<file path="src/rtl/agc_pkg.sv">
// rtl/agc_pkg.sv - shared types and default parameters for the AGC loop controller
// Purpose : state enumeration and default configuration constants.
// Ports   : none (package).
// Option  : AGC_TIMEOUT_EN enables the FAIL state in agc_loop_ctrl.
package agc_pkg;

  typedef enum logic [2:0] {
    ST_IDLE   = 3'd0,
    ST_DETECT = 3'd1,
    ST_ADJUST = 3'd2,
    ST_LOCKED = 3'd3,
    ST_FAIL   = 3'd4
  } agc_state_t;

  localparam int DEF_DET_W     = 4;
  localparam int DEF_ADJ_W     = 4;
  localparam int DEF_GAIN_W    = 6;
  localparam int DEF_GAIN_INIT = 32;
  localparam int DEF_STEP      = 1;
  localparam int DEF_LOCK_CNT  = 3;
  localparam int DEF_MAX_ADJ   = 15;

endpackage

</file>
<file path="src/rtl/agc_loop_ctrl_if.sv">
// rtl/agc_loop_ctrl_if.sv - control/status bundle between an AGC loop controller and its user
// Purpose : groups level-detector inputs, control strobes and gain/status outputs.
// Signals : i_start, i_over, i_under, i_abort (into controller);
//           o_gain, o_detect_mode, o_adjust, o_up_dn, o_locked, o_sat, o_fail (out of controller).
// Modports: master = user side, slave = controller side.
interface agc_loop_ctrl_if #(
  parameter int GAIN_W = agc_pkg::DEF_GAIN_W
) ();

  logic              i_start;
  logic              i_over;
  logic              i_under;
  logic              i_abort;
  logic [GAIN_W-1:0] o_gain;
  logic              o_detect_mode;
  logic              o_adjust;
  logic              o_up_dn;
  logic              o_locked;
  logic              o_sat;
  logic              o_fail;

  modport master (
    output i_start, i_over, i_under, i_abort,
    input  o_gain, o_detect_mode, o_adjust, o_up_dn, o_locked, o_sat, o_fail
  );

  modport slave (
    input  i_start, i_over, i_under, i_abort,
    output o_gain, o_detect_mode, o_adjust, o_up_dn, o_locked, o_sat, o_fail
  );

endinterface

</file>
<file path="src/rtl/agc_win_counter.sv">
// rtl/agc_win_counter.sv - clear/enable up-counter with terminal-count flag
// Purpose : times detect windows and adjust dwell (2^W cycles per wrap).
// Ports   : clk, i_rst (sync active-high), i_clr (sync clear, priority over enable),
//           i_en (count enable), o_tc (high on the enabled cycle where the count is all ones).
module agc_win_counter #(
  parameter int W = 4
) (
  input  logic clk,
  input  logic i_rst,
  input  logic i_clr,
  input  logic i_en,
  output logic o_tc
);

  logic [W-1:0] r_cnt;

  always_ff @(posedge clk) begin
    if (i_rst || i_clr) begin
      r_cnt <= '0;
    end else if (i_en) begin
      r_cnt <= r_cnt + 1'b1;
    end
  end

  assign o_tc = i_en && (r_cnt == {W{1'b1}});

endmodule

</file>
<file path="src/rtl/agc_loop_ctrl.sv">
// rtl/agc_loop_ctrl.sv - automatic gain control acquisition/lock state machine
// Purpose : watches over/under threshold flags per detect window, steps the gain code
//           up or down with saturation, and declares lock after LOCK_CNT clean windows.
// Ports   : clk, RESET (sync active-high), bus (agc_loop_ctrl_if.slave):
//           i_start/i_over/i_under/i_abort in; o_gain/o_sat registered;
//           o_detect_mode/o_adjust/o_up_dn/o_locked/o_fail decoded from state.
// Option  : AGC_TIMEOUT_EN - count ADJUST entries and enter FAIL after MAX_ADJ of them.
module agc_loop_ctrl
  import agc_pkg::*;
#(
  parameter int DET_W     = DEF_DET_W,
  parameter int ADJ_W     = DEF_ADJ_W,
  parameter int GAIN_W    = DEF_GAIN_W,
  parameter int GAIN_INIT = DEF_GAIN_INIT,
  parameter int STEP      = DEF_STEP,
  parameter int LOCK_CNT  = DEF_LOCK_CNT,
  parameter int MAX_ADJ   = DEF_MAX_ADJ
) (
  input  logic            clk,
  input  logic            RESET,
  agc_loop_ctrl_if.slave  bus
);

  localparam int                LC_W   = $clog2(LOCK_CNT + 1);
  localparam logic [GAIN_W-1:0] STEP_G = GAIN_W'(STEP);
  localparam logic [GAIN_W-1:0] INIT_G = GAIN_W'(GAIN_INIT);

  agc_state_t        r_state, w_next;
  logic              r_over, r_under;
  logic [LC_W-1:0]   r_lock;
  logic [GAIN_W-1:0] r_gain;
  logic              r_sat;
  logic              r_dir;
  logic              r_adj_first;

  logic              w_ovr, w_und;
  logic              w_win_tc, w_adj_tc;
  logic              w_to_adj;
  logic              w_lock_inc;
  logic              w_enter_adj;
  logic [GAIN_W:0]   w_sum;
  logic [GAIN_W-1:0] w_gain_new;
  logic              w_clamp;

  // Window counter runs only in DETECT; leaving DETECT or a restart parks it at zero,
  // so every entry into DETECT starts a fresh window.
  agc_win_counter #(.W(DET_W)) u_win (
    .clk   (clk),
    .i_rst (RESET),
    .i_clr ((r_state != ST_DETECT) || bus.i_start),
    .i_en  (r_state == ST_DETECT),
    .o_tc  (w_win_tc)
  );

  agc_win_counter #(.W(ADJ_W)) u_dwell (
    .clk   (clk),
    .i_rst (RESET),
    .i_clr ((r_state != ST_ADJUST) || bus.i_start),
    .i_en  (r_state == ST_ADJUST),
    .o_tc  (w_adj_tc)
  );

  // Flags including the current cycle, so the last window cycle counts.
  assign w_ovr = r_over  | bus.i_over;
  assign w_und = r_under | bus.i_under;

`ifdef AGC_TIMEOUT_EN
  localparam int AC_W = $clog2(MAX_ADJ + 1);
  logic [AC_W-1:0] r_adj_n;
  logic            w_adj_limit;
  assign w_adj_limit = (r_adj_n == AC_W'(MAX_ADJ));

  always_ff @(posedge clk) begin
    if (RESET || bus.i_start) begin
      r_adj_n <= '0;
    end else if (w_enter_adj) begin
      r_adj_n <= r_adj_n + 1'b1;
    end
  end
`else
  logic w_adj_limit;
  logic w_unused_cfg;
  assign w_adj_limit  = 1'b0;
  assign w_unused_cfg = ^MAX_ADJ;
`endif

  always_comb begin
    w_next     = r_state;
    w_to_adj   = 1'b0;
    w_lock_inc = 1'b0;
    case (r_state)
      ST_IDLE: begin
        if (bus.i_start) w_next = ST_DETECT;
      end
      ST_DETECT: begin
        if (bus.i_abort) begin
          w_next = ST_LOCKED;
        end else if (bus.i_start) begin
          w_next = ST_DETECT;
        end else if (w_win_tc) begin
          if (w_ovr || w_und) begin
            w_to_adj = 1'b1;
          end else begin
            w_lock_inc = 1'b1;
            if ((int'(r_lock) + 1) >= LOCK_CNT) w_next = ST_LOCKED;
          end
        end
      end
      ST_ADJUST: begin
        if (bus.i_abort) begin
          w_next = ST_LOCKED;
        end else if (bus.i_start || w_adj_tc) begin
          w_next = ST_DETECT;
        end
      end
      ST_LOCKED: begin
        if (bus.i_start) w_next = ST_DETECT;
      end
      ST_FAIL: begin
        if (bus.i_start) w_next = ST_DETECT;
      end
      default: w_next = ST_IDLE;
    endcase
    if (w_to_adj) w_next = w_adj_limit ? ST_FAIL : ST_ADJUST;
  end

  assign w_enter_adj = (w_next == ST_ADJUST) && (r_state != ST_ADJUST);

  // Saturating step in the direction latched on ADJUST entry.
  always_comb begin
    w_sum      = {1'b0, r_gain} + {1'b0, STEP_G};
    w_gain_new = r_gain;
    w_clamp    = 1'b0;
    if (r_dir) begin
      if (w_sum[GAIN_W]) begin
        w_gain_new = {GAIN_W{1'b1}};
        w_clamp    = 1'b1;
      end else begin
        w_gain_new = w_sum[GAIN_W-1:0];
      end
    end else begin
      if (r_gain < STEP_G) begin
        w_gain_new = '0;
        w_clamp    = 1'b1;
      end else begin
        w_gain_new = r_gain - STEP_G;
      end
    end
  end

  always_ff @(posedge clk) begin
    if (RESET) begin
      r_state     <= ST_IDLE;
      r_over      <= 1'b0;
      r_under     <= 1'b0;
      r_lock      <= '0;
      r_gain      <= INIT_G;
      r_sat       <= 1'b0;
      r_dir       <= 1'b1;
      r_adj_first <= 1'b0;
    end else begin
      r_state     <= w_next;
      r_adj_first <= w_enter_adj;

      if ((r_state != ST_DETECT) || bus.i_start || w_win_tc) begin
        r_over  <= 1'b0;
        r_under <= 1'b0;
      end else begin
        r_over  <= w_ovr;
        r_under <= w_und;
      end

      if ((r_state == ST_IDLE) || bus.i_start || w_to_adj) begin
        r_lock <= '0;
      end else if (w_lock_inc) begin
        r_lock <= r_lock + 1'b1;
      end

      // Over wins when both flags were seen: step down.
      if (w_to_adj) r_dir <= ~w_ovr;

      if (bus.i_start) begin
        r_sat <= 1'b0;
      end else if ((r_state == ST_ADJUST) && r_adj_first && !bus.i_abort) begin
        r_gain <= w_gain_new;
        r_sat  <= w_clamp;
      end
    end
  end

  assign bus.o_gain        = r_gain;
  assign bus.o_sat         = r_sat;
  assign bus.o_detect_mode = (r_state == ST_DETECT);
  assign bus.o_adjust      = (r_state == ST_ADJUST);
  assign bus.o_up_dn       = (r_state == ST_ADJUST) ? r_dir : 1'b1;
  assign bus.o_locked      = (r_state == ST_LOCKED);
`ifdef AGC_TIMEOUT_EN
  assign bus.o_fail        = (r_state == ST_FAIL);
`else
  assign bus.o_fail        = 1'b0;
`endif

endmodule
</file>
<file path="src/flat_wrapper.sv">
// flat-port wrapper written by rule: the top's interface ports become plain ports
module agc_loop_ctrl_flat import agc_pkg::*;
#(
  parameter int DET_W     = DEF_DET_W,
  parameter int ADJ_W     = DEF_ADJ_W,
  parameter int GAIN_W    = DEF_GAIN_W,
  parameter int GAIN_INIT = DEF_GAIN_INIT,
  parameter int STEP      = DEF_STEP,
  parameter int LOCK_CNT  = DEF_LOCK_CNT,
  parameter int MAX_ADJ   = DEF_MAX_ADJ
)
  (clk, RESET, bus_i_start, bus_i_over, bus_i_under, bus_i_abort, bus_o_gain, bus_o_detect_mode, bus_o_adjust, bus_o_up_dn, bus_o_locked, bus_o_sat, bus_o_fail);
  agc_loop_ctrl_if #(.GAIN_W(GAIN_W)) bus_i ();
  input  logic clk;
  input  logic RESET;
  input wire logic [$bits(bus_i.i_start)-1:0] bus_i_start;
  input wire logic [$bits(bus_i.i_over)-1:0] bus_i_over;
  input wire logic [$bits(bus_i.i_under)-1:0] bus_i_under;
  input wire logic [$bits(bus_i.i_abort)-1:0] bus_i_abort;
  output wire logic [$bits(bus_i.o_gain)-1:0] bus_o_gain;
  output wire logic [$bits(bus_i.o_detect_mode)-1:0] bus_o_detect_mode;
  output wire logic [$bits(bus_i.o_adjust)-1:0] bus_o_adjust;
  output wire logic [$bits(bus_i.o_up_dn)-1:0] bus_o_up_dn;
  output wire logic [$bits(bus_i.o_locked)-1:0] bus_o_locked;
  output wire logic [$bits(bus_i.o_sat)-1:0] bus_o_sat;
  output wire logic [$bits(bus_i.o_fail)-1:0] bus_o_fail;
  assign bus_i.i_start = bus_i_start;
  assign bus_i.i_over = bus_i_over;
  assign bus_i.i_under = bus_i_under;
  assign bus_i.i_abort = bus_i_abort;
  assign bus_o_gain = bus_i.o_gain;
  assign bus_o_detect_mode = bus_i.o_detect_mode;
  assign bus_o_adjust = bus_i.o_adjust;
  assign bus_o_up_dn = bus_i.o_up_dn;
  assign bus_o_locked = bus_i.o_locked;
  assign bus_o_sat = bus_i.o_sat;
  assign bus_o_fail = bus_i.o_fail;
  agc_loop_ctrl #(.DET_W(DET_W), .ADJ_W(ADJ_W), .GAIN_W(GAIN_W), .GAIN_INIT(GAIN_INIT), .STEP(STEP), .LOCK_CNT(LOCK_CNT), .MAX_ADJ(MAX_ADJ)) u_core (.clk(clk), .RESET(RESET), .bus(bus_i));
endmodule
</file>
<file path="config.mk">
export PLATFORM = ihp-sg13g2
export DESIGN_NAME = agc_loop_ctrl_flat
export DESIGN_NICKNAME = d
export VERILOG_FILES = /design/src/rtl/agc_pkg.sv /design/src/rtl/agc_loop_ctrl_if.sv /design/src/rtl/agc_win_counter.sv /design/src/rtl/agc_loop_ctrl.sv /design/src/flat_wrapper.sv
export SDC_FILE = /design/constraint.sdc
export NUM_CORES = 1
export LEC_CHECK = 0
export ABC_AREA = 1
export BUFFER_PORTS_ARGS = -buffer_cell sg13g2_buf_2
export CELL_PAD_IN_SITES_DETAIL_PLACEMENT = 2
export CELL_PAD_IN_SITES_GLOBAL_PLACEMENT = 2
export CORE_MARGIN = 20
export CORE_UTILIZATION = 32
export DETAILED_ROUTE_END_ITERATION = 10
export PLACE_DENSITY_LB_ADDON = 0.1
export SYNTH_ARGS = -nofsm -noshare
export SYNTH_HDL_FRONTEND = slang
export SYNTH_SLANG_ARGS = --single-unit
</file>
<file path="constraint.sdc">
create_clock -name clk -period 0.9 [get_ports clk]
set_input_delay 0.135 -clock clk [delete_from_list [all_inputs] [get_ports clk]]
set_output_delay 0.135 -clock clk [all_outputs]
set_load 0.03 [all_outputs]
</file>
; After elaboration in Yosys (flattened, before gate mapping)
; Cells that the tools add are included.
[classes]
add_sub_neg = 6
order_cmp = 2
eq_ne = 9
mux = 27
bitwise_logic = 4
n_reduce_logical = 21
[ops]
columns = op, count
row1 = $ge 32x3->1 const B, 1
row2 = $mux 3, 9
row3 = $mux 6, 3
row4 = $mux 1, 14
row5 = $eq 3x2->1 const B, 3
row6 = $logic_or 1x1->1, 9
row7 = $pmux 3 s3, 1
row8 = $add 4x1->4 const B, 2
row9 = $eq 4x4->1 const B, 2
row10 = $add 6x1->7 const B, 1
row11 = $lt 6x1->1 const B, 1
row12 = $reduce_or 2->1, 3
row13 = $sub 6x1->6 const B, 1
row14 = $logic_and 1x1->1, 5
row15 = $add 2x1->3 const B, 1
row16 = $eq 3x1->1 const B, 1
row17 = $eq 3x3->1 const B, 1
row18 = $logic_not 3->1, 1
row19 = $ne 3x1->1 const B, 1
row20 = $ne 3x2->1 const B, 1
row21 = $reduce_or 3->1, 1
row22 = $add 2x1->2 const B, 1
row23 = $not 1->1, 2
row24 = $or 1x1->1, 2
row25 = other kinds (2), 2
[totals]
reg_bits = 24
in_bits = 6
out_inout_bits = 12

; Logic depth before layout (Yosys ltp)
; Gate-level depths: netlist (run 1).
[logic_depth]
word_depth = 11
mapped_depth = 8
mapped_depth_nobuf = 8

; Hierarchy
; From an unflattened synthesis (run 1), not the netlist that was laid out.
[unflattened]
hier_cells = 186
area_unflattened_um2 = 2534.7
[by_module_without_submodules]
columns = mod, instances, cells_each, area_each_um2, seq_area_each_um2
row1 = agc_loop_ctrl, 1, 140, 1816.2, 783.8
row2 = agc_win_counter, 2, 23, 359.3, 196.0

; Worst setup path before layout (run 1)
; OpenSTA, ideal clock, no wires.
[synth_path]
path_kind = reg2reg
start = register u_core.r_gain[0], in the netlist u_core.bus.o_gain[0]
end = register u_core.r_gain[0], in the netlist u_core.bus.o_gain[0]
t_arrival_ns = 0.899
t_required_ns = 0.776
setup_slack_ns = -0.123
stages_incl_launch_ff = 7
n_path_buf = 0
period_less_slack_ns = 1.023
cell_sequence = dfrbpq_1 -> nand3_1 -> nor2_1 -> nand4_1 -> inv_1 -> nor2_1 -> a21oi_1
[synth_via]
elab_chain_cells = 3
elab_cells_between_ends = 6
[synth_rtl]
columns = element, line
row1 = from (decl), agc_loop_ctrl.sv:31  ; logic [GAIN_W-1:0] r_gain;
row2 = from (signal assigned), agc_loop_ctrl.sv:185  ; r_gain <= w_gain_new;
row3 = $sub 6x1->6 (tied with other cells), agc_loop_ctrl.sv:146  ; w_gain_new = r_gain - STEP_G;
row4 = $mux 6 (on tied branches), "agc_loop_ctrl.sv:142, agc_loop_ctrl.sv:135"
row5 = $mux 6 *, agc_loop_ctrl.sv:134  ; if (r_dir) begin
; Every way passes the cells marked *; elsewhere a longest branch is shown, timed or not.
; A chain may end at the register's enable or synchronous reset.

; Worst setup path after layout (run 1)
[layout_path]
start = register u_core.r_state[0]
end = register u_core.r_state[1]
[layout_via]
elab_chain_cells = 7
elab_cells_between_ends = 20
[layout_rtl]
columns = element, line
row1 = from (decl), agc_loop_ctrl.sv:28  ; agc_state_t r_state, w_next;
row2 = from (signal assigned), agc_loop_ctrl.sv:162  ; r_state <= w_next;
row3 = $eq 3x1->1 / $eq 3x2->1 (equally long branches), "agc_loop_ctrl.sv:51, agc_loop_ctrl.sv:91, agc_loop_ctrl.sv:59"
row4 = $logic_and 1x1->1, agc_win_counter.sv:25  ; assign o_tc = i_en && (r_cnt == {W{1'b1}});
row5 = $mux 3 (tied with other cells), agc_loop_ctrl.sv:100  ; end else if (w_win_tc) begin
row6 = $mux 3 (tied with other cells), agc_loop_ctrl.sv:98  ; end else if (bus.i_start) begin
row7 = $mux 3 (tied with other cells), agc_loop_ctrl.sv:96  ; if (bus.i_abort) begin
row8 = $pmux 3 s3 / $mux 1 (equally long branches), agc_loop_ctrl.sv:91  ; case (r_state)
row9 = $mux 3 *, agc_loop_ctrl.sv:124  ; if (w_to_adj) w_next = w_adj_limit ? ST_FAIL : ST_ADJUST;
; Marks and branches as above.

==> impl_results.md, run 1 <==
- Pin count of the biggest net entering global routing: 9
- Slack of the worst reg-to-reg path: -0.18 ns
- Cell area power density: 590 mW/mm^2
- Routability Congestion: 0.477
- Placed standard-cell area: 0.00304 mm^2
- Endpoint of the worst register-to-register path: u_core.r_state[1]
- Critical Path AT: 1.17 ns
- First-pass GRT wire length: 9650 um
- Unique masters post-synth: 21
- Relative contribution of combinational cells to total power: 0.081
- Max-fanout violation count: 0
- Hold_buf cts: 0
- Number of failing setup endpoints in the final timing report: 23
- Post-DR wirelength/cell: 24.2 um
- CTS tree: built
- Fraction of power consumed by sequential logic: 0.682
- Post-route ant nets: 0
- Worst hold-check slack: 0.134 ns
- Max clock buf depth: 2
- Overall via count from detail_route: 1476
- Proportion of synthesized chip area in sequential cells: 0.488
- First-iteration detailed-routing DRC count: 57
- Minimum clock period: 1.08 ns
- Top achievable clock speed: 926 MHz
- Horizontal die dimension: 127 um
- Switching power of the nets: 364 uW
- Fin cells: 279
- Minimum setup slack in the final design: -0.180 ns
- Post-synthesis sequential element count: 24
- Number of well taps: 0
- Setup crit start: u_core.r_state[0]
- Failing checks: setup timing
- Clock Skew: 0.00510 ns
- Post-Synthesis Mean Instance Area: 13.8 um^2
- Switching share of total power: 0.172
- CORE AREA: 0.00719 mm^2
- Share of the clock period used by the worst path after layout: 1.20
- Number of violations of the max-capacitance limit: 0
- Die footprint: 0.0161 mm^2
- Post-route cell area: 0.00360 mm^2
- Maximum ir drop on the vdd rail: 0.00821 V
- Most common library cell in the layout ignoring fill and taps: sg13g2_buf_1
- Height of the die: 127 um
- Hold Crit Depth: 3
- Worst Hold End: u_core.r_under
- Worst-Skew Late Latency: 0.20 ns
- Depth of the CTS H-tree: 2
- Class of the most critical setup path: reg -> reg
- Count of buffers inserted at the top-level ports: 16
- Number of DRC violations after detailed routing: 0
- Remaining global-route overflow: 0
- Final hold viol count: 0
- Status: complete, but fails checks
- CTS Root Buffer Type: sg13g2_buf_4
- Overall Global Routing Usage: 0.0538
- Number of primary I/O pins: 18
- Initial antenna violation count: 0
- Clock buffers created by TritonCTS: 5
- Total power after layout: 2120 uW
- Number of nets at the end of the flow: 284
- Number of clock sinks: 24
- Total Wirelength: 6740 um
- Number of global-route vias before repair: 1534
- Launching point of the worst reg2reg path: u_core.r_state[0]
- Initial core utilization: 0.335
- Detail Placement HPWL: 4290 um
- Final slew viol count: 0
- Design internal power: 1760 uW
- Synthesis-to-layout area growth: 49.2%
- Antenna cells: 0
- Type of destination of the critical path: flop
- Transition time of the tightest slew-check pin: 0.200 ns
- Total instance count after detailed placement: 249
- Hold WC Path Type: in -> reg
- Max-slew headroom: 0.920
- Clock input transition at the sequential cells of the worst setup and hold paths: 0.05 ns
- Placement Rows: 22
- 1st-pass router iterations: 4
- Synth warnings: 1
- Synthesized netlist cell count: 175
- Most frequent cells in the layout: 48 x sg13g2_buf_1, 24 x sg13g2_tiehi, 22 x sg13g2_buf_2
- Depth of the most critical reg-to-reg path: 7
- Leakage power: 0.237 uW
- Share of power burned in the clock network: 0.237
- Critical path startpoint category: flop
- Largest fanout on the critical path: 3
- Average via count per standard cell: 5.29
- Share of layout cells above drive strength 1: 0.330
- Beginning of the worst hold path: bus_i_under
- Required time of the worst setup path: 0.99 ns
- Synthesized cell area: 0.00241 mm^2
- RSZ-0062 raised after global routing: true
-- through the flow --
step	utilization	setup slack, ns	setup TNS [ns]
CTS	0.469	-0.0912	-0.869
global placement	0.423	-0.0995	-0.655
global route	0.501	-0.267	-4.37
detailed placement	0.423	-0.0948	-1.07
finish	0.501	-0.180	-2.34
floorplan	-	-0.0528	-0.265
-- flip-flops by register name (all words and copies together) (netlist names) --
register and count:
u_core.r_over 1, u_core.u_win.r_cnt 4, u_core.bus.o_sat 1, u_core.r_adj_first 1, u_core.r_lock 2, u_core.r_under 1
u_core.u_dwell.r_cnt 4, u_core.r_state 3, u_core.bus.o_gain 6, u_core.r_dir 1
-- Yosys cell counts --
cell / number / area share
sg13g2_a21oi_1: 13 / 0.049
sg13g2_a22oi_1: 1 / 0.0045
sg13g2_buf_1: 2 / 0.0060
sg13g2_dfrbpq_1: 24 / 0.49
sg13g2_inv_1: 24 / 0.054
sg13g2_inv_4: 2 / 0.0090
sg13g2_nand2_1: 28 / 0.084
sg13g2_nand2b_1: 3 / 0.011
sg13g2_nand3_1: 14 / 0.053
sg13g2_nand4_1: 1 / 0.0045
sg13g2_nor2_1: 24 / 0.072
sg13g2_nor2_2: 2 / 0.0090
sg13g2_nor2b_1: 6 / 0.023
sg13g2_nor3_1: 13 / 0.049
sg13g2_nor3_2: 1 / 0.0068
sg13g2_nor4_2: 1 / 0.0090
sg13g2_o21ai_1: 10 / 0.038
sg13g2_tiehi: 1 / 0.0030
sg13g2_tielo: 1 / 0.0030
sg13g2_xnor2_1: 3 / 0.018
sg13g2_xor2_1: 1 / 0.0060
-- per-layer routing --
metal | share of wire | wire length, um | track usage | vias up
Metal1 | - | - | - | 764
Metal2 | 0.58 | 3920 | 0.145 | 684
Metal3 | 0.38 | 2550 | 0.0785 | 28
Metal4 | 0.039 | 265 | 0 | 0
Metal5 | 0 | 0 | 0 | -
-- timing repair --
item                       4_1_cts  5_1_grt
pin swaps                        9       12
hold endpoints to repair         0        0
setup endpoints to repair       25       25
setup buffers                   10       16
resized for setup               33       29
-- cells by family (layout without fill, tap and decap cells) --
family / after synthesis / after routing / share of synthesized area
AND/OR/NAND/NOR: 93 / 93 / 0.322
other: 2 / 25 / 0.00602
AO/OA/AOI/OAI: 24 / 24 / 0.0911
flip-flops: 24 / 24 / 0.488
buffers and inverters: 28 / 109 / 0.0693
XOR/XNOR: 4 / 4 / 0.0241
-- worst max-delay path, cell delays in order (launching register included) --
cell	delay, ns
sg13g2_dfrbpq_2	0.22
sg13g2_nand3_1	0.19
sg13g2_nor3_2	0.13
sg13g2_buf_2	0.13
sg13g2_nand3_1	0.14
sg13g2_nand2_1	0.07
sg13g2_nand2_2	0.05
sg13g2_nand2_2	0.04
-- power groups by stage --
stage | logic [uW] | registers (uW) | clock network [uW]
after CTS | 138 | 1440 | 519
after global placement | 101 | 1470 | 0
final | 172 | 1450 | 503
after floorplan | 59.1 | 1470 | 0
after detailed placement | 104 | 1470 | 0
after global routing | 187 | 1440 | 562
-- layout make-up --
type | instances | area (um^2)
tie | 25 | 181
inverter | 26 | 181
clock buffer | 8 | 94.3
multi-input combinational | 121 | 1220
sequential | 24 | 1190
timing repair buffer | 75 | 728
fill | 481 | 3590
-- how the worst max path moves through the flow --
stage                                end  slack (ns)  depth (start not counted)
floorplan           u_core.bus.o_gain[2]       -0.05                          6
global placement    u_core.bus.o_gain[5]        -0.1                          7
detailed placement  u_core.bus.o_gain[5]       -0.09                          7
CTS                 u_core.bus.o_gain[1]       -0.09                          8
global route           u_core.r_state[1]       -0.27                          8
finish                 u_core.r_state[1]       -0.18                          7
No activity file was read; power rests on OpenSTA's default activity.
==> inputs of run 2 (changes only) <==
--- a/config.mk
+++ b/config.mk
@@ -13,6 +13,7 @@
 export CORE_UTILIZATION = 32
 export DETAILED_ROUTE_END_ITERATION = 10
 export PLACE_DENSITY_LB_ADDON = 0.1
+export RECOVER_POWER = 25
 export SYNTH_ARGS = -nofsm -noshare
 export SYNTH_HDL_FRONTEND = slang
 export SYNTH_SLANG_ARGS = --single-unit
==> impl_results.md, run 2 (synthesized netlist as in run 1, its figures left out) <==
- Number of buffer and inverter instances along the worst setup path: 1 (unchanged)
- Total Wirelength: 6740 um (about the same)
- Number of violations of the max-capacitance limit: 0 (unchanged)
- Slowest cell on the critical path: sg13g2_dfrbpq_2
- Number of clock sinks: 24 (unchanged)
- Status: complete, but fails checks
- Fraction of power consumed by sequential logic: 0.682 (about the same)
- Depth of the CTS H-tree: 2 (unchanged)
- CTS Root Buffer Type: sg13g2_buf_4
- Synthesis-to-layout area growth: 49.2% (about the same)
- Worst-Skew Late Latency: 0.20 ns (about the same)
- Horizontal die dimension: 127 um (unchanged)
- Leakage power: 0.236 uW (about the same)
- Number of global-route vias before repair: 1534 (unchanged)
- Detailed-routed wire length on Metal3: 2550 um (unchanged)
- Max-slew headroom: 0.920 (unchanged)
- Max clock buf depth: 2 (unchanged)
- Clock Skew: 0.00510 ns (+0.000000190 ns)
- Most common library cell in the layout ignoring fill and taps: sg13g2_buf_1
- Switching power of the nets: 364 uW (about the same)
- CTS tree: built
- Count of buffers inserted at the top-level ports: 16 (unchanged)
- Initial core utilization: 0.335 (unchanged)
- Clock input transition at the sequential cells of the worst setup and hold paths: 0.05 ns (about the same)
- Top achievable clock speed: 926 MHz (unchanged)
- Hold WC Path Type: in -> reg
- First-pass GRT wire length: 9650 um (unchanged)
- Type of destination of the critical path: flop
- Die footprint: 0.0161 mm^2 (unchanged)
- Placement Rows: 22 (unchanged)
- Metal2 wire length: 3920 um (about the same)
- Pin count of the biggest net entering global routing: 9 (unchanged)
- Share of power burned in the clock network: 0.237 (about the same)
- Maximum ir drop on the vdd rail: 0.00821 V (about the same)
- Number of nets at the end of the flow: 284 (unchanged)
- Remaining global-route overflow: 0 (unchanged)
- Final slew viol count: 0 (unchanged)
- Height of the die: 127 um (unchanged)
- Design internal power: 1760 uW (unchanged)
- Utilization of the core after routing: 0.500 (about the same)
- Number of primary I/O pins: 18 (unchanged)
- Overall Global Routing Usage: 0.0538 (unchanged)
- Routability Congestion: 0.477 (unchanged)
- Critical path startpoint category: flop
- Post-route ant nets: 0 (unchanged)
- Minimum clock period: 1.08 ns (unchanged)
- Number of flip-flops under the largest register name: 6 (unchanged)
- Metal4 routed wirelength: 265 um (unchanged)
- Cell area power density: 590 mW/mm^2 (about the same)
- Minimum setup slack in the final design: -0.180 ns (unchanged)
- First-iteration detailed-routing DRC count: 65 (+14%)
- Aggregate negative setup slack: -2.34 ns (-0.0000400 ns)
- Clock buffers created by TritonCTS: 5 (unchanged)
- Final hold viol count: 0 (unchanged)
- Max-fanout violation count: 0 (unchanged)
- Most frequent cells in the layout: 49 x sg13g2_buf_1, 24 x sg13g2_tiehi, 21 x sg13g2_buf_2
- Biggest cell delay along the critical path: 0.22 ns (about the same)
- Antenna cells: 0 (unchanged)
- Filler instances: 482 (+0.21%)
- Share of layout cells above drive strength 1: 0.326 (-0.00358)
- Share of the clock period used by the worst path after layout: 1.20 (unchanged)
- Sequential cell area in the final layout: 0.00119 mm^2 (unchanged)
- CORE AREA: 0.00719 mm^2 (unchanged)
- Class of the most critical setup path: reg -> reg
- Hold_buf cts: 0 (unchanged)
- Transition time of the tightest slew-check pin: 0.200 ns (unchanged)
- 1st-pass router iterations: 4 (unchanged)
- Post-DR wirelength/cell: 24.2 um (about the same)
- Largest fanout on the critical path: 3 (unchanged)
- Relative contribution of combinational cells to total power: 0.081 (about the same)
- Required time of the worst setup path: 0.99 ns (about the same)
- Cell breakdown of the critical path: nand3_1, nor3_2, buf_2, nand3_1, nand2_1, nand2_2, nand2_2
- Detail Placement HPWL: 4290 um (unchanged)
- Average via count per standard cell: 5.29 (unchanged)
- RSZ-0062 raised after global routing: true
- Overall via count from detail_route: 1476 (unchanged)
- Multi-input logic area: 0.00122 mm^2 (unchanged)
- Number of DRC violations after detailed routing: 0 (unchanged)
- Number of well taps: 0 (unchanged)
- Initial antenna violation count: 0 (unchanged)
- Failing checks: setup timing
- Critical Path AT: 1.17 ns (about the same)
- Number of failing setup endpoints in the final timing report: 23 (unchanged)
- Cell family with the largest share of critical-path delay: simple AND/OR/NAND/NOR gates
- Switching share of total power: 0.172 (about the same)
-- run 2: cell count changes in the layout (fill, tap and decap cells not counted) --
cell | before | now
sg13g2_buf_1 | 48 | 49
sg13g2_buf_2 | 22 | 21
-- run 2: worst register-to-register path, stage by stage (launching register included) --
cell and delay [ns]:
sg13g2_dfrbpq_2 0.22, sg13g2_nand3_1 0.19, sg13g2_nor3_2 0.13, sg13g2_buf_2 0.13, sg13g2_nand3_1 0.14, sg13g2_nand2_1 0.08, sg13g2_nand2_2 0.05, sg13g2_nand2_2 0.04
-- run 2: cell type report --
class / instances / area share
multi-input cells: 121 / 0.341
repair buffers: 75 / 0.202
tie cells: 25 / 0.0505
clock buffers: 8 / 0.0262
flip-flops and latches: 24 / 0.330
inverters: 26 / 0.0505
-- run 2: worst paths after layout --
path / from / to / slack [ns] / depth (start not counted)
worst min register to register: u_core.u_dwell.r_cnt[0] / u_core.u_dwell.r_cnt[0] / 0.27 / 1
worst max register to register: u_core.r_state[0] / u_core.r_state[1] / -0.18 / 7
worst min-delay path: bus_i_under / u_core.r_under / 0.13 / 3
worst max-delay path: u_core.r_state[0] / u_core.r_state[1] / -0.18 / 7
-- run 2: per-stage QoR --
stage | cell area, um^2 | power, uW | hold WS (ns) | setup WS [ns] | std cells
after floorplan | 2620 | 1520 | 0.193 | -0.0528 | 198
after global placement | 3040 | 1570 | 0.256 | -0.0995 | 249
after detailed placement | 3040 | 1570 | 0.264 | -0.0948 | 249
after CTS | 3370 | 2100 | 0.118 | -0.0912 | 267
after global routing | 3590 | 2190 | 0.135 | -0.267 | 279
final | 3590 | 2120 | 0.134 | -0.180 | 279
-- run 2: routing by layer --
| metal | global-route usage | up-vias | part of all wire |
|---|---|---|---|
| Metal4 | 0 | 0 | 0.039 |
| Metal1 | - | 764 | - |
| Metal3 | 0.0785 | 28 | 0.38 |
| Metal5 | 0 | - | 0 |
| Metal2 | 0.145 | 684 | 0.58 |
-- run 2: power groups by stage --
| stage | logic (uW) | registers [uW] | clock network [uW] |
|---|---|---|---|
| after floorplan | 59.1 | 1470 | 0 |
| after global placement | 101 | 1470 | 0 |
| after detailed placement | 104 | 1470 | 0 |
| after CTS | 138 | 1440 | 519 |
| after global routing | 187 | 1440 | 562 |
| final | 172 | 1450 | 503 |
-- run 2: what timing repair did --
item,CTS,global route
endpoints found under the setup margin,25,25
pin swaps,9,12
setup buffers,10,16
gates cloned,0,0
resized for setup,33,29
==> inputs of run 3 (changes only) <==
--- a/config.mk
+++ b/config.mk
@@ -12,6 +12,7 @@
 export CORE_MARGIN = 20
 export CORE_UTILIZATION = 32
 export DETAILED_ROUTE_END_ITERATION = 10
+export HOLD_SLACK_MARGIN = 0.1
 export PLACE_DENSITY_LB_ADDON = 0.1
 export RECOVER_POWER = 25
 export SYNTH_ARGS = -nofsm -noshare
==> constraint.sdc (replaced) <==
create_clock -name clk -period 0.9 [get_ports clk]
set_input_delay 0.135 -clock clk [delete_from_list [all_inputs] [get_ports clk]]
set_output_delay 0.135 -clock clk [all_outputs]
set_load 0.005 [all_outputs]
==> impl_results.md, run 3 (synthesized netlist as in run 1, its figures left out) <==
- Share of power burned in the clock network: 0.232 (-0.005)
- Required time of the worst setup path: 0.98 ns (about the same)
- Clock Skew: 0.00362 ns (-0.00148 ns)
- Most frequent cells in the layout: 45 x sg13g2_buf_1, 24 x sg13g2_tiehi, 19 x sg13g2_buf_2
- Number of buffer and inverter instances along the worst setup path: 4 (+3)
- Transition time of the tightest slew-check pin: 0.181 ns (-0.0198 ns)
- Antenna cells: 0 (unchanged)
- Hold_buf cts: 0 (unchanged)
- 1st-pass router iterations: 4 (unchanged)
- Count of buffers inserted at the top-level ports: 16 (unchanged)
- Clock buffers created by TritonCTS: 5 (unchanged)
- Maximum ir drop on the vdd rail: 0.00451 V (-45%)
- Number of failing setup endpoints in the final timing report: 20 (-13%)
- Post-route ant nets: 0 (unchanged)
- Minimum setup slack in the final design: -0.174 ns (+0.00660 ns)
- Type of destination of the critical path: flop
- Cell family with the largest share of critical-path delay: simple AND/OR/NAND/NOR gates
- Max-slew headroom: 0.928 (+0.00788)
- First-pass GRT wire length: 9570 um (-0.83%)
- Top achievable clock speed: 931 MHz (+0.61%)
- Detail Placement HPWL: 4570 um (+6.4%)
- Height of the die: 127 um (unchanged)
- Biggest cell delay along the critical path: 0.21 ns (about the same)
- Slowest cell on the critical path: sg13g2_dfrbpq_2
- Max clock buf depth: 2 (unchanged)
- Fraction of power consumed by sequential logic: 0.710 (+0.028)
- Total Wirelength: 5870 um (-13%)
- Overall Global Routing Usage: 0.0536 (-0.000192)
- Design internal power: 1710 uW (-2.4%)
- Synthesis-to-layout area growth: 39.5%
- Fin cells: 269 (-3.6%)
- Number of primary I/O pins: 18 (unchanged)
- Cell area power density: 606 mW/mm^2 (+2.7%)
- Depth of the CTS H-tree: 2 (unchanged)
- Minimum clock period: 1.07 ns (-0.00660 ns)
- Die footprint: 0.0161 mm^2 (unchanged)
- Leakage power: 0.241 uW (+2.1%)
- Relative contribution of combinational cells to total power: 0.058 (-0.023)
- Average via count per standard cell: 5.02 (-5.1%)
- CTS tree: built
- CORE AREA: 0.00719 mm^2 (unchanged)
- Metal4 routed wirelength: 32 um (-88%)
- Largest fanout on the critical path: 8 (+5)
- Overall via count from detail_route: 1351 (-8.5%)
- Clock input transition at the sequential cells of the worst setup and hold paths: 0.05 ns (about the same)
- Cell breakdown of the critical path: inv_4, nand3_1, buf_1, nor4_2, buf_8, buf_1, nand2_2, nand2_1, nand2_1
- Utilization of the core after routing: 0.468 (-0.0323)
- Number of DRC violations after detailed routing: 0 (unchanged)
- Hold WC Path Type: in -> reg
- Max-fanout violation count: 0 (unchanged)
- Status: complete, but fails checks
- Post-DR wirelength/cell: 21.8 um (-9.7%)
- Share of layout cells above drive strength 1: 0.271 (-0.0548)
- Number of nets at the end of the flow: 275 (-3.2%)
- Critical path startpoint category: flop
- Critical Path AT: 1.15 ns (-0.02 ns)
- Switching share of total power: 0.159 (-0.0130)
- Switching power of the nets: 323 uW (-11%)
- CTS Root Buffer Type: sg13g2_buf_4
- Number of violations of the max-capacitance limit: 0 (unchanged)
- Detailed-routed wire length on Metal3: 2240 um (-12%)
- Failing checks: setup timing
- Number of well taps: 0 (unchanged)
- Final slew viol count: 0 (unchanged)
- Class of the most critical setup path: reg -> reg
- Placement Rows: 22 (unchanged)
- Routability Congestion: 0.477 (unchanged)
- Number of clock sinks: 24 (unchanged)
- First-iteration detailed-routing DRC count: 54 (-17%)
- Horizontal die dimension: 127 um (unchanged)
- Remaining global-route overflow: 0 (unchanged)
- Number of global-route vias before repair: 1578 (+2.9%)
- Pin count of the biggest net entering global routing: 9 (unchanged)
- Share of the clock period used by the worst path after layout: 1.19 (-0.00733)
- Initial core utilization: 0.335 (unchanged)
- Initial antenna violation count: 0 (unchanged)
- Worst-Skew Late Latency: 0.20 ns (about the same)
- Worst hold-check slack: 0.133 ns (-0.00107 ns)
- Aggregate negative setup slack: -1.79 ns (+0.556 ns)
- Final hold viol count: 0 (unchanged)
- Most common library cell in the layout ignoring fill and taps: sg13g2_buf_1
- Number of flip-flops under the largest register name: 6 (unchanged)
- Metal2 wire length: 3600 um (-8.3%)
- Total instance count after detailed placement: 250 (+0.40%)
- RSZ-0062 raised after global routing: true
-- run 3: cell count changes in the layout (fill, tap and decap cells not counted), sizes merged --
cell  change
buf      -10
-- run 3: final timing paths --
check / cells past startpoint / slack [ns] / startpoint / endpoint
worst max-delay path: 9 / -0.17 / u_core.r_state[0] / u_core.bus.o_gain[5]
worst min register to register: 1 / 0.28 / u_core.u_dwell.r_cnt[0] / u_core.u_dwell.r_cnt[0]
worst min-delay path: 3 / 0.13 / bus_i_under / u_core.r_under
worst max register to register: 9 / -0.17 / u_core.r_state[0] / u_core.bus.o_gain[5]
-- run 3: what timing repair did --
item / CTS / global route
pin swaps: 11 / 15
endpoints found under the setup margin: 26 / 28
setup buffers: 10 / 6
resized for setup: 29 / 9
-- run 3: routing by layer --
metal / GRT usage / share of wire
Metal2: 0.148 / 0.61
Metal3: 0.0758 / 0.38
Metal4: 0 / 0.0054
Metal5: 0 / 0
-- run 3: tightest hold or removal path, delay by kind of cell --
family                 cells  cell delay (ns)
buffers and inverters      1             0.06
AND/OR/NAND/NOR            2             0.09
-- run 3: metrics by stage --
stage | worst slack (ns) | power, uW | cell area, um^2
after global placement | -0.113 | 1560 | 3030
after detailed placement | -0.137 | 1560 | 3030
final | -0.174 | 2040 | 3360
after CTS | -0.136 | 2050 | 3320
after floorplan | -0.0496 | 1510 | 2600
after global routing | -0.244 | 2110 | 3360
-- run 3: area by class of cell --
| type | count | area (um^2) |
|---|---|---|
| sequential | 24 | 1190 |
| timing repair buffer | 66 | 570 |
| tie | 25 | 181 |
| multi-input combinational | 121 | 1170 |
| clock buffer | 7 | 87.1 |
| fill | 519 | 3820 |
| inverter | 26 | 169 |
-- run 3: power groups by stage --
stage	Combinational, uW	Clock (uW)	Sequential, uW
finish	118	473	1450
global route	133	535	1440
CTS	113	494	1450
detailed placement	93.7	0	1470
global placement	90.0	0	1470
floorplan	49.7	0	1460
